[config.mk]
export PLATFORM = asap7
export DESIGN_NAME = fmc_port_arbiter
export DESIGN_NICKNAME = d
export VERILOG_FILES = /design/src/rtl/fmc_port_arbiter_pkg.sv /design/src/rtl/fmc_port_arbiter_rr_pick4.sv /design/src/rtl/fmc_port_arbiter.sv
export SDC_FILE = /design/constraint.sdc
export NUM_CORES = 1
export LEC_CHECK = 0
export BUFFER_PORTS_ARGS = -buffer_cell BUFx2_ASAP7_75t_R
export CAP_MARGIN = 20
export CORE_MARGIN = 1
export CORE_UTILIZATION = 40
export CORNER = TC
export DETAILED_ROUTE_END_ITERATION = 10
export MAX_ROUTING_LAYER = M5
export PLACE_DENSITY = 0.67
export SYNTH_ARGS = -nofsm -noshare
export SYNTH_HDL_FRONTEND = slang
export SYNTH_SLANG_ARGS = --single-unit
[constraint.sdc]
# times in ps, capacitances in fF
create_clock -name clk -period 830 [get_ports clk]
set_input_delay 166 -clock clk [delete_from_list [all_inputs] [get_ports clk]]
set_output_delay 166 -clock clk [all_outputs]
set_load 0.5 [all_outputs]
[src/rtl/fmc_port_arbiter_pkg.sv]
// Shared definitions for the fast-memory port arbiter: state encoding,
// port count and the default ownership timeout.
package fmc_port_arbiter_pkg;

  localparam int FMC_NPORTS          = 4;
  localparam int FMC_TIMEOUT_CYC_DEF = 1023;

  typedef enum logic [1:0] {
    FMC_IDLE    = 2'd0,
    FMC_GRANT   = 2'd1,
    FMC_BUSY    = 2'd2,
    FMC_RECOVER = 2'd3
  } fmc_state_e;

endpackage

[src/rtl/fmc_port_arbiter_rr_pick4.sv]
// Four-way round-robin picker. Searches upward from the port after the
// pointer, wrapping around, and returns the first requester. Purely
// combinational so it can be shared with the core memory arbiter.
module rr_pick4 (
  input  logic [3:0] req,
  input  logic [1:0] ptr,
  output logic       vld,
  output logic [1:0] idx
);

  logic [7:0] req_dbl_s;
  logic [3:0] req_rot_s;
  logic [2:0] base_s;
  logic [1:0] off_s;

  // Rotate the request so bit 0 is the port after the pointer, then take the lowest set bit.
  always_comb begin
    req_dbl_s = {req, req};
    base_s    = {1'b0, ptr} + 3'd1;
    req_rot_s = req_dbl_s[base_s +: 4];
    casez (req_rot_s)
      4'b???1: off_s = 2'd0;
      4'b??10: off_s = 2'd1;
      4'b?100: off_s = 2'd2;
      4'b1000: off_s = 2'd3;
      default: off_s = 2'd0;
    endcase
    vld = |req;
    idx = ptr + 2'd1 + off_s;
  end

endmodule

[src/rtl/fmc_port_arbiter.sv]
// Fast-memory ownership sequencer: grants one of four processor ports,
// holds the one-hot select for the whole memory cycle, and releases on
// cycle end, request withdrawal or timeout with a one-cycle recover step.
module fmc_port_arbiter
  import fmc_port_arbiter_pkg::*;
#(
  parameter int unsigned TIMEOUT_CYC = FMC_TIMEOUT_CYC_DEF
) (
  input  logic         clk,
  input  logic         reset,
  input  logic         mc_rq_cyc_p0,
  input  logic         mc_rq_cyc_p1,
  input  logic         mc_rq_cyc_p2,
  input  logic         mc_rq_cyc_p3,
  input  logic         fmc_select_p0,
  input  logic         fmc_select_p1,
  input  logic         fmc_select_p2,
  input  logic         fmc_select_p3,
  input  logic [18:21] sel_p0,
  input  logic [18:21] sel_p1,
  input  logic [18:21] sel_p2,
  input  logic [18:21] sel_p3,
  input  logic [0:3]   memsel_p0,
  input  logic [0:3]   memsel_p1,
  input  logic [0:3]   memsel_p2,
  input  logic [0:3]   memsel_p3,
  input  logic [0:3]   port_en,
  input  logic         fmc_addr_ack,
  input  logic         fmc_cyc_done,
  output logic         fmc_p0_sel,
  output logic         fmc_p1_sel,
  output logic         fmc_p2_sel,
  output logic         fmc_p3_sel,
  output logic [0:1]   fmc_owner,
  output logic         fmc_busy,
  output logic         fmc_timeout
);

  localparam int               CNT_W   = $clog2(TIMEOUT_CYC + 1);
  localparam logic [CNT_W-1:0] CNT_LIM = CNT_W'(TIMEOUT_CYC);

  fmc_state_e             state_q, state_d;
  logic [CNT_W-1:0]       cnt_q, cnt_d;
  logic [1:0]             ptr_q, ptr_d;
  logic [1:0]             owner_q, owner_d;
  logic [FMC_NPORTS-1:0]  sel_q, sel_d;
  logic                   busy_q, busy_d;
  logic                   timeout_q, timeout_d;

  logic [FMC_NPORTS-1:0]  rq_s;
  logic [FMC_NPORTS-1:0]  hold_s;
  logic                   owner_hold_s;
  logic                   expired_s;
  logic                   grant_s;
  logic                   expire_evt_s;
  logic                   pick_vld_s;
  logic [1:0]             pick_idx_s;

  // Qualify requests for arbitration; the owner's hold ignores memsel and enable so
  // mid-cycle configuration changes only matter at the next arbitration.
  always_comb begin
    rq_s[0]      = mc_rq_cyc_p0 & fmc_select_p0 & (sel_p0 == memsel_p0) & port_en[0];
    rq_s[1]      = mc_rq_cyc_p1 & fmc_select_p1 & (sel_p1 == memsel_p1) & port_en[1];
    rq_s[2]      = mc_rq_cyc_p2 & fmc_select_p2 & (sel_p2 == memsel_p2) & port_en[2];
    rq_s[3]      = mc_rq_cyc_p3 & fmc_select_p3 & (sel_p3 == memsel_p3) & port_en[3];
    hold_s[0]    = mc_rq_cyc_p0 & fmc_select_p0;
    hold_s[1]    = mc_rq_cyc_p1 & fmc_select_p1;
    hold_s[2]    = mc_rq_cyc_p2 & fmc_select_p2;
    hold_s[3]    = mc_rq_cyc_p3 & fmc_select_p3;
    owner_hold_s = hold_s[owner_q];
    expired_s    = (cnt_q == CNT_LIM);
  end

  rr_pick4 u_pick (
    .req (rq_s),
    .ptr (ptr_q),
    .vld (pick_vld_s),
    .idx (pick_idx_s)
  );

  // Register state, pointer, counter and all outputs; reset drops selects at once.
  always_ff @(posedge clk) begin
    if (reset) begin
      state_q   <= FMC_IDLE;
      cnt_q     <= {CNT_W{1'b0}};
      ptr_q     <= 2'd3;
      owner_q   <= 2'd0;
      sel_q     <= 4'b0000;
      busy_q    <= 1'b0;
      timeout_q <= 1'b0;
    end else begin
      state_q   <= state_d;
      cnt_q     <= cnt_d;
      ptr_q     <= ptr_d;
      owner_q   <= owner_d;
      sel_q     <= sel_d;
      busy_q    <= busy_d;
      timeout_q <= timeout_d;
    end
  end

  // Next-state logic: ack beats withdrawal and timeout in GRANT, done beats timeout in BUSY.
  always_comb begin
    state_d      = state_q;
    grant_s      = 1'b0;
    expire_evt_s = 1'b0;
    case (state_q)
      FMC_IDLE: begin
        if (pick_vld_s) begin
          state_d = FMC_GRANT;
          grant_s = 1'b1;
        end else begin
          state_d = FMC_IDLE;
        end
      end
      FMC_GRANT: begin
        if (fmc_addr_ack) begin
          state_d = FMC_BUSY;
        end else if (!owner_hold_s) begin
          state_d = FMC_RECOVER;
        end else if (expired_s) begin
          state_d      = FMC_RECOVER;
          expire_evt_s = 1'b1;
        end else begin
          state_d = FMC_GRANT;
        end
      end
      FMC_BUSY: begin
        if (fmc_cyc_done) begin
          state_d = FMC_RECOVER;
        end else if (expired_s) begin
          state_d      = FMC_RECOVER;
          expire_evt_s = 1'b1;
        end else begin
          state_d = FMC_BUSY;
        end
      end
      FMC_RECOVER: state_d = FMC_IDLE;
      default:     state_d = FMC_IDLE;
    endcase
  end

  // Output and datapath: load owner/pointer at grant, run the saturating counter, derive selects.
  always_comb begin
    if (grant_s) begin
      ptr_d   = pick_idx_s;
      owner_d = pick_idx_s;
    end else begin
      ptr_d   = ptr_q;
      owner_d = owner_q;
    end
    if ((state_q == FMC_GRANT) || (state_q == FMC_BUSY)) begin
      if (expired_s) begin
        cnt_d = cnt_q;
      end else begin
        cnt_d = cnt_q + CNT_W'(1);
      end
    end else begin
      cnt_d = {CNT_W{1'b0}};
    end
    busy_d = (state_d != FMC_IDLE);
    if (busy_d) begin
      sel_d = 4'b0001 << owner_d;
    end else begin
      sel_d = 4'b0000;
    end
    timeout_d = expire_evt_s;
  end

  assign fmc_p0_sel  = sel_q[0];
  assign fmc_p1_sel  = sel_q[1];
  assign fmc_p2_sel  = sel_q[2];
  assign fmc_p3_sel  = sel_q[3];
  assign fmc_owner   = owner_q;
  assign fmc_busy    = busy_q;
  assign fmc_timeout = timeout_q;

endmodule
==> impl_metrics.toml, run 1 <==
[finish]
post_route_cells_drive_above_1_share_pct = 53.92
fill_cells = 314
diodes = 0
syn_to_final_growth_pct = 27.39
stdcell_area_um2 = 26.58
nets = 266

[floorplan]
core_area_um2 = 50.42
num_io_pins = 56
placementRows = 26
start_util_pct = 41.38
dieHeight_um = 9.222
die_width_um = 9.222
die_area_um2 = 85.05

[route]
drc = 0
dr.pass1.iters = 4
drtIter0Drc = 21
dr_wl_m3_um = 161
viasPerCell = 5.565
m2_length_um = 141
m4WireLength_um = 18
ant_nets = 0
vias = 1497
finalWirelength_um = 356
wl_per_cell_um = 1.323

[clock_tree]
postCtsSetupBuffers = 0
clockBufferDepth = 2
post_cts_resized = 0
cts.sink_count = 22
cts_made_buffers = 3
path_clk_slew_ps = 37
htreeDepth = 1
ctsHoldBuffers = 0
cts_root_buf = "BUFx2"
cts_tree = "done"
insertion_delay_ps = 49

[power_and_ir_drop]
vdd_drop_max_v = 0.0006282
p_total_mw = 0.06182
pwr_density_cell_nw_per_um2 = 2326
p_leak_nw = 24.48

[timing]
worst_pin_slew_ps = 61.93
skew_ps = 4.949
finalMaxSlewViolations = 0
period_minus_slack_ps = 399.3
rsz0062_at_grt = "no"
min_period_over_period_pct = 48.11
finalWorstSetupSlack_ps = 430.7
final.setup.tns_ps = 0
finalSetupViolations = 0
max_freq_mhz = 2504
slew_headroom_pct = 80.65
hold_viol_final = 0

[yosys]
syn-instance-count = 160
synth_seq_cells = 22
synth.yosys.seq_area_share_pct = 30.75
synthArstFlopShare_pct = 0
syn-cell-area_um2 = 20.86
synth_area_per_cell_um2 = 0.1304
yosysWarnings = 1
synth.largest_area_cell = "DFFHQNx1"
synth_cell_types = 34
synth_top_area_share_pct = 30.75
netlist_top_cells_area = "DFFHQNx1 31%, XNOR2x2 8.5%, AND2x2 4.6%"
syn-num-nets = 208
synth_flop_cell = "DFFHQNx1"

[place]
pre_cts_ws_ps = 374.5
postPlaceCellArea_um2 = 26.24
hpwl_um = 312.3
port_buffers = 55
place_congestion = 0.5445

[setup_path]
worstSetupStartpointType = "input pin"
cp.arrival_ps = 436
critPathSlowestCell = "OR4x1"
required_ps = 866
cp-end-kind = "flip-flop"
path_cells = "BUFx2 > XNOR2x1 > AND4x2 > NAND2x2 > OA211x2 > OR4x1 > NAND2x1 > AO221x2 > AND3x2"
crit_type = "input pin to flip-flop"
cp_max_fo = 5
max_stage_delay_ps = 43

[global_routing]
grt_pass1_wl_um = 627
grt_usage_pct = 7.139
grt_pass1_vias = 1556
grt_max_degree = 13
gr-total-overflow = 0

[worst_hold_path]
hp-class = "flip-flop to flip-flop"

[flow_run]
cap_violations = 0

[status]
status = "finished, final reports clean"
==> report_power, final <==
part	internal [mW]	switching [mW]	leakage [nW]
clock	0.00594	0.00971	0.341
sequential	0.0320	0.000471	4.81
combinational	0.00815	0.00549	19.3
total	0.0461	0.0157	24.5
==> logic make-up (layout without fill, tap and decap cells) <==
| kind of cell | Yosys count | in the layout | share of synthesized area, % |
|---|---|---|---|
| AOI/OAI and AO/OA | 26 | 26 | 15.02 |
| xor gates and xnor gates | 22 | 22 | 17.33 |
| buffers and inverters | 21 | 78 | 4.892 |
| DFF | 22 | 22 | 30.75 |
| and+or+nand+nor | 69 | 69 | 32.01 |
==> worst max-delay path: cells and delay by family <==
kind	cells	cell delay [ps]
buffers and inverters	1	16
and+or+nand+nor	5	149
AOI/OAI and AO/OA	2	82
xor gates and xnor gates	1	21
==> flip-flops by register name, indices dropped and copies added, names as in the netlist <==
| signal | count |
|---|---|
| state_q | 2 |
| fmc_busy | 1 |
| fmc_owner | 2 |
| cnt_q | 10 |
| fmc_timeout | 1 |
| ptr_q | 2 |
| sel_q | 4 |
==> final timing paths <==
kind	endpoint	from	cells past startpoint	slack [ps]
setup / recovery	sel_q[3]	memsel_p1[3]	9	431
hold / removal	cnt_q[6]	cnt_q[6]	2	70
setup reg to reg	cnt_q[5]	cnt_q[4]	8	520
hold reg to reg	cnt_q[6]	cnt_q[6]	2	70
==> Yosys cell counts, types with 4 or more instances <==
| cell type | count |
|---|---|
| DFFHQNx1 | 22 |
| INVx1 | 18 |
| AND2x2 | 11 |
| XNOR2x2 | 11 |
| AND3x1 | 10 |
| NOR2x1 | 10 |
| OR3x1 | 9 |
| OA21x2 | 8 |
| AO21x1 | 6 |
| NAND2x1 | 6 |
| OR2x2 | 6 |
| XOR2x2 | 5 |
| AND4x2 | 4 |
| XOR2x1 | 4 |
==> cells in the final DEF (no fill, tap or decap), types with 2 or more instances in the layout <==
master     n
INVx1     18
AO221x1    2
OA21x2     8
OR2x2      6
AO21x1     6
BUFx2     58
NOR2x1    10
AND2x2    11
DFFHQNx1  22
XNOR2x2   11
AND4x2     4
XNOR2x1    2
OA211x2    3
OR3x1      9
OAI21x1    2
AND3x1    10
AND3x2     2
NAND2x2    2
XOR2x2     5
NAND2x1    6
XOR2x1     4
NOR3x1     3
==> metrics by stage <==
step / hold slack (ps) / instances / util (%)
2_1_floorplan: 67.56 / 160 / -
3_3_place_gp: 70.55 / 265 / 52.05
3_5_place_dp: 70.61 / 265 / 52.05
4_1_cts: 70.03 / 269 / 52.72
5_1_grt: 71.55 / 269 / 52.72
6_report: 69.89 / 269 / 52.72
==> cell type report <==
class | count | area (um^2) | area share, %
multi-input combinational | 117 | 13.43 | 50.52
sequential | 22 | 6.415 | 24.14
timing repair buffer | 55 | 4.010 | 15.09
tap | 52 | 1.516 | 5.705
inverter | 19 | 0.8748 | 3.291
clock buffer | 4 | 0.3353 | 1.262
==> routing by layer <==
layer	up-vias	track usage (%)	part of all wire, %
M1	644	-	-
M2	722	11.50	40
M3	88	10.54	45
M7	-	-	0
M5	0	3.825	9.6
M4	43	1.046	5.1
M6	0	-	0
No activity file was read; power rests on OpenSTA's default activity.
==> run 2: changes to the inputs <==
--- a/config.mk
+++ b/config.mk
@@ -12,7 +12,7 @@
 export CORNER = TC
 export DETAILED_ROUTE_END_ITERATION = 10
 export MAX_ROUTING_LAYER = M5
-export PLACE_DENSITY = 0.67
+export PLACE_DENSITY = 0.69
 export SYNTH_ARGS = -nofsm -noshare
 export SYNTH_HDL_FRONTEND = slang
 export SYNTH_SLANG_ARGS = --single-unit
==> constraint.sdc (replaced) <==
# times in ps, capacitances in fF
create_clock -name clk -period 350 [get_ports clk]
set_input_delay 70 -clock clk [delete_from_list [all_inputs] [get_ports clk]]
set_output_delay 70 -clock clk [all_outputs]
set_load 0.5 [all_outputs]
==> run 2 against run 1 <==
Compared with the run above:
- utilization increased by 0.95 points
- power increased by 130%
- flip-flop and latch count unchanged
- sequential power increased by 140%
- routed wire length increased by 3.1%
- final cell count increased by 2.2%
- non-clock buffer count increased by 6
- critical endpoint is now cnt_q[5]
- largest cell class unchanged
- largest power group unchanged
==> impl_metrics.toml, run 2 (synthesized netlist as in run 1, its figures left out) <==
[finish]
final_cell_mix = "58 x BUFx2, 22 x DFFHQNx1, 18 x INVx1"
largest_reg_flops = 10
syn_to_final_growth_pct = 29.70
fill_cells = 274
diodes = 0
largest-register = "cnt_q"
top_regs = "cnt_q: 10 flops, sel_q: 4 flops"
nets = 272
post_route_cells_drive_above_1_share_pct = 55.16
final_common_cell = "BUFx2"

[route]
finalWirelength_um = 367
drtIter0Drc = 35
ant_nets = 0
vias = 1522
wl_per_cell_um = 1.335
drc = 0
viasPerCell = 5.535
dr.pass1.iters = 4

[clock_tree]
htreeDepth = 1
ctsHoldBuffers = 0
cts_root_buf = "BUFx2"
insertion_delay_ps = 48
postCtsSetupBuffers = 0
path_clk_slew_ps = 38
cts_tree = "done"
clockBufferDepth = 2
post_cts_resized = 0
cts_made_buffers = 3
cts.sink_count = 22

[timing]
final.setup.tns_ps = 0
finalMaxSlewViolations = 0
min_period_over_period_pct = 88.64
skew_ps = 4.005
finalSetupViolations = 0
max_freq_mhz = 3223
worst_pin_slew_ps = 63.52
period_minus_slack_ps = 310.2
hold_viol_final = 0
slew_headroom_pct = 80.15
rsz0062_at_grt = "no"

[power_and_ir_drop]
pwr_density_cell_nw_per_um2 = 5299
vdd_drop_max_v = 0.001370
p_leak_nw = 25.61
p_total_mw = 0.1434

[floorplan]
die_area_um2 = 85.05
start_util_pct = 41.38
core_area_um2 = 50.42
die_width_um = 9.222
num_io_pins = 56
placementRows = 26
dieHeight_um = 9.222

[global_routing]
grt_usage_pct = 7.279
gr-total-overflow = 0
grt_pass1_wl_um = 631
grt_pass1_vias = 1542
grt_max_degree = 14

[setup_path]
worstSetupStartpointType = "flip-flop"
cp.arrival_ps = 351
crit_type = "flip-flop to flip-flop"
cp-end-kind = "flip-flop"
cp_max_fo = 7
cpMostUsedCell = "OR2x2"
required_ps = 391
critPathSlowestCell = "DFFHQNx1"
path_cells = "OR5x1 > NOR3x1 > OR3x1 > OR2x2 > OR2x2 > NOR2x1 > XNOR2x2 > AND2x2"
max_stage_delay_ps = 66

[place]
place_congestion = 0.5645
hpwl_um = 324.4
port_buffers = 55

[status]
status = "finished, final reports clean"

[worst_hold_path]
hp-class = "input pin to flip-flop"

[flow_run]
cap_violations = 0
-- run 2: routing by layer --
metal  track usage [%]  wire length [um]  vias up  part of all wire, %
M2               11.06               139      748                   38
M4               2.520                37       26                   10
M6                   -                 0        0                    0
M1                   -                 -      655                    -
M7                   -                 0        -                    0
M5               2.881                24        0                  6.5
M3               10.94               166       93                   45
-- run 2: path summary, 6_finish.rpt --
path | start | to | slack (ps) | depth (start not counted)
max | cnt_q[1] | cnt_q[5] | 40 | 8
min | reset | fmc_owner[1] | 30 | 2
max reg2reg | cnt_q[1] | cnt_q[5] | 40 | 8
min reg2reg | cnt_q[6] | cnt_q[6] | 67 | 2
-- run 2: final cells by class --
type | count | area, um^2 | area share (%)
sequential | 22 | 6.415 | 23.71
multi-input combinational | 117 | 13.43 | 49.62
tap | 52 | 1.516 | 5.603
timing repair buffer | 61 | 4.534 | 16.76
clock inverter | 1 | 0.07290 | 0.2694
inverter | 19 | 0.8748 | 3.233
clock buffer | 3 | 0.2187 | 0.8082
-- run 2: where the power goes --
part | internal [mW] | leakage (nW) | switching (mW)
Sequential | 0.0760 | 4.81 | 0.00113
Combinational | 0.0198 | 20.5 | 0.0131
Clock | 0.0101 | 0.281 | 0.0232
-- run 2: stage by stage --
stage | cell area [um^2] | util, % | hold WS, ps | setup slack [ps] | std cells
floorplan | 20.86 | - | 67.41 | 18.18 | 160
global placement | 26.77 | 53.09 | 69.99 | -2.673 | 271
detailed placement | 26.77 | 53.09 | 69.30 | -5.431 | 271
CTS | 27.06 | 53.67 | 28.55 | 39.03 | 275
global route | 27.06 | 53.67 | 29.33 | 30.99 | 275
finish | 27.06 | 53.67 | 30.29 | 39.77 | 275
-- run 2: critical path: cells and delay by family, from the launching register on --
kind	cells	cell delay [ps]
xor gates and xnor gates	1	30
DFF	1	66
and+or+nand+nor	7	206
==> run 3: changes to the inputs <==
--- a/config.mk
+++ b/config.mk
@@ -8,11 +8,10 @@
 export BUFFER_PORTS_ARGS = -buffer_cell BUFx2_ASAP7_75t_R
 export CAP_MARGIN = 20
 export CORE_MARGIN = 1
-export CORE_UTILIZATION = 40
+export CORE_UTILIZATION = 30
 export CORNER = TC
 export DETAILED_ROUTE_END_ITERATION = 10
 export MAX_ROUTING_LAYER = M5
-export PLACE_DENSITY = 0.69
 export SYNTH_ARGS = -nofsm -noshare
 export SYNTH_HDL_FRONTEND = slang
 export SYNTH_SLANG_ARGS = --single-unit
==> constraint.sdc (replaced) <==
# times in ps, capacitances in fF
create_clock -name clk -period 320 [get_ports clk]
set_input_delay 64 -clock clk [delete_from_list [all_inputs] [get_ports clk]]
set_output_delay 64 -clock clk [all_outputs]
set_load 0.5 [all_outputs]
==> run 3 against run 2 <==
Compared with the run above:
- utilization is 12 points lower
- clock skew is 1.3 ps higher
- die area is 26% higher
- non-clock buffer count is 8 higher
- critical path depth stayed put
- flip-flop and latch count stayed put
- routed wire length is 0.27% higher
- highest routed layer unchanged
==> impl_metrics.toml, run 3 (synthesized netlist as in run 1, its figures left out) <==
[finish]
top_regs = "cnt_q: 10 flops, sel_q: 4 flops"
final_cell_mix = "58 x BUFx2, 22 x DFFHQNx1, 18 x INVx1"
final_common_cell = "BUFx2"
stdcell_area_um2 = 28.18
largest_reg_flops = 10
diodes = 0
nets = 280
post_route_cells_drive_above_1_share_pct = 57.58
largest-register = "cnt_q"
syn_to_final_growth_pct = 35.08

[clock_tree]
cts_made_buffers = 3
cts.sink_count = 22
post_cts_resized = 0
cts_root_buf = "BUFx2"
path_clk_slew_ps = 40
ctsHoldBuffers = 0
htreeDepth = 1
postCtsSetupBuffers = 0
clockBufferDepth = 2
cts_tree = "done"
insertion_delay_ps = 49

[setup_path]
path_cells = "OR5x1 > NOR3x1 > OR3x1 > OR2x2 > OR2x2 > NOR2x1 > XNOR2x2 > AND2x2"
required_ps = 357
max_stage_delay_ps = 64
cpMostUsedCell = "OR2x2"
crit_type = "flip-flop to flip-flop"
worstSetupStartpointType = "flip-flop"
cp_max_fo = 6
timing.critical_path.buf_inv = 0
critPathSlowestCell = "OR5x1"
cp.arrival_ps = 339
cp-end-kind = "flip-flop"
path_delay_family = "simple AND/OR/NAND/NOR gates"

[place]
postPlaceCellArea_um2 = 27.89
port_buffers = 55
pre_cts_ws_ps = -23.60
place_congestion = 0.5276
hpwl_um = 330.2

[timing]
finalWorstSetupSlack_ps = 18.56
finalSetupViolations = 0
slew_headroom_pct = 80.78
hold_viol_final = 0
max_freq_mhz = 3317
period_minus_slack_ps = 301.4
finalMaxSlewViolations = 0
worst_pin_slew_ps = 61.51
rsz0062_at_grt = "no"
skew_ps = 5.273
min_period_over_period_pct = 94.20
final.setup.tns_ps = 0

[floorplan]
placementRows = 30
die_width_um = 10.34
die_area_um2 = 106.9
core_area_um2 = 66.92
num_io_pins = 56
start_util_pct = 31.18
dieHeight_um = 10.34

[route]
dr.pass1.iters = 3
wl_per_cell_um = 1.265
m2_length_um = 139
vias = 1566
ant_nets = 0
viasPerCell = 5.381
finalWirelength_um = 368
drc = 0
m4WireLength_um = 29
dr_wl_m3_um = 168
drtIter0Drc = 34

[global_routing]
grt_usage_pct = 5.846
gr-total-overflow = 0
grt_pass1_vias = 1626
grt_max_degree = 14
grt_pass1_wl_um = 660

[power_and_ir_drop]
vdd_drop_max_v = 0.001524
pwr_density_cell_nw_per_um2 = 5629
p_leak_nw = 27.52

[flow_run]
cap_violations = 0

[status]
status = "finished, final reports clean"

[worst_hold_path]
hp-class = "input pin to flip-flop"
==> run 3: cell count changes in the layout (fill, tap and decap cells not counted), sizes merged <==
cell / before / now
BUF: 64 / 72
==> run 3: worst paths after layout <==
kind             from      endpoint  slack [ps]  cells past startpoint
max reg2reg  cnt_q[1]      cnt_q[5]          19                      8
min             reset  fmc_owner[1]          21                      2
max          cnt_q[1]      cnt_q[5]          19                      8
min reg2reg  cnt_q[6]      cnt_q[6]          68                      2
==> run 3: routing by layer <==
metal	global-route usage, %	vias up	share of wire (%)
M1	-	672	-
M2	8.978	782	38
M3	8.635	77	46
M4	2.171	35	7.9
M5	2.259	0	8.2
M6	-	0	0
M7	-	-	0
==> run 3: cell type report <==
| class | instances | area [um^2] |
|---|---|---|
| Clock buffer | 3 | 0.2187 |
| Clock inverter | 1 | 0.07290 |
| Fill cell | 350 | 38.74 |
| Inverter | 19 | 0.8748 |
| Multi-Input combinational cell | 117 | 13.56 |
| Sequential cell | 22 | 6.415 |
| Tap cell | 60 | 1.750 |
| Timing Repair Buffer | 69 | 5.293 |
==> run 3: stage by stage <==
stage	hold WS [ps]	power, mW	utilization (%)	std cells
global route	19.87	0.1635	42.11	291
finish	21.31	0.1586	42.11	291
floorplan	61.41	0.1105	-	160
CTS	20.16	0.1601	42.11	291
global placement	70.48	0.1261	41.68	287
detailed placement	69.89	0.1263	41.68	287
==> run 3: report_power, final <==
part           internal, mW  switching, mW  leakage (nW)
Combinational        0.0231         0.0147          22.4
Sequential           0.0831        0.00121          4.81
Clock                0.0111         0.0254         0.281
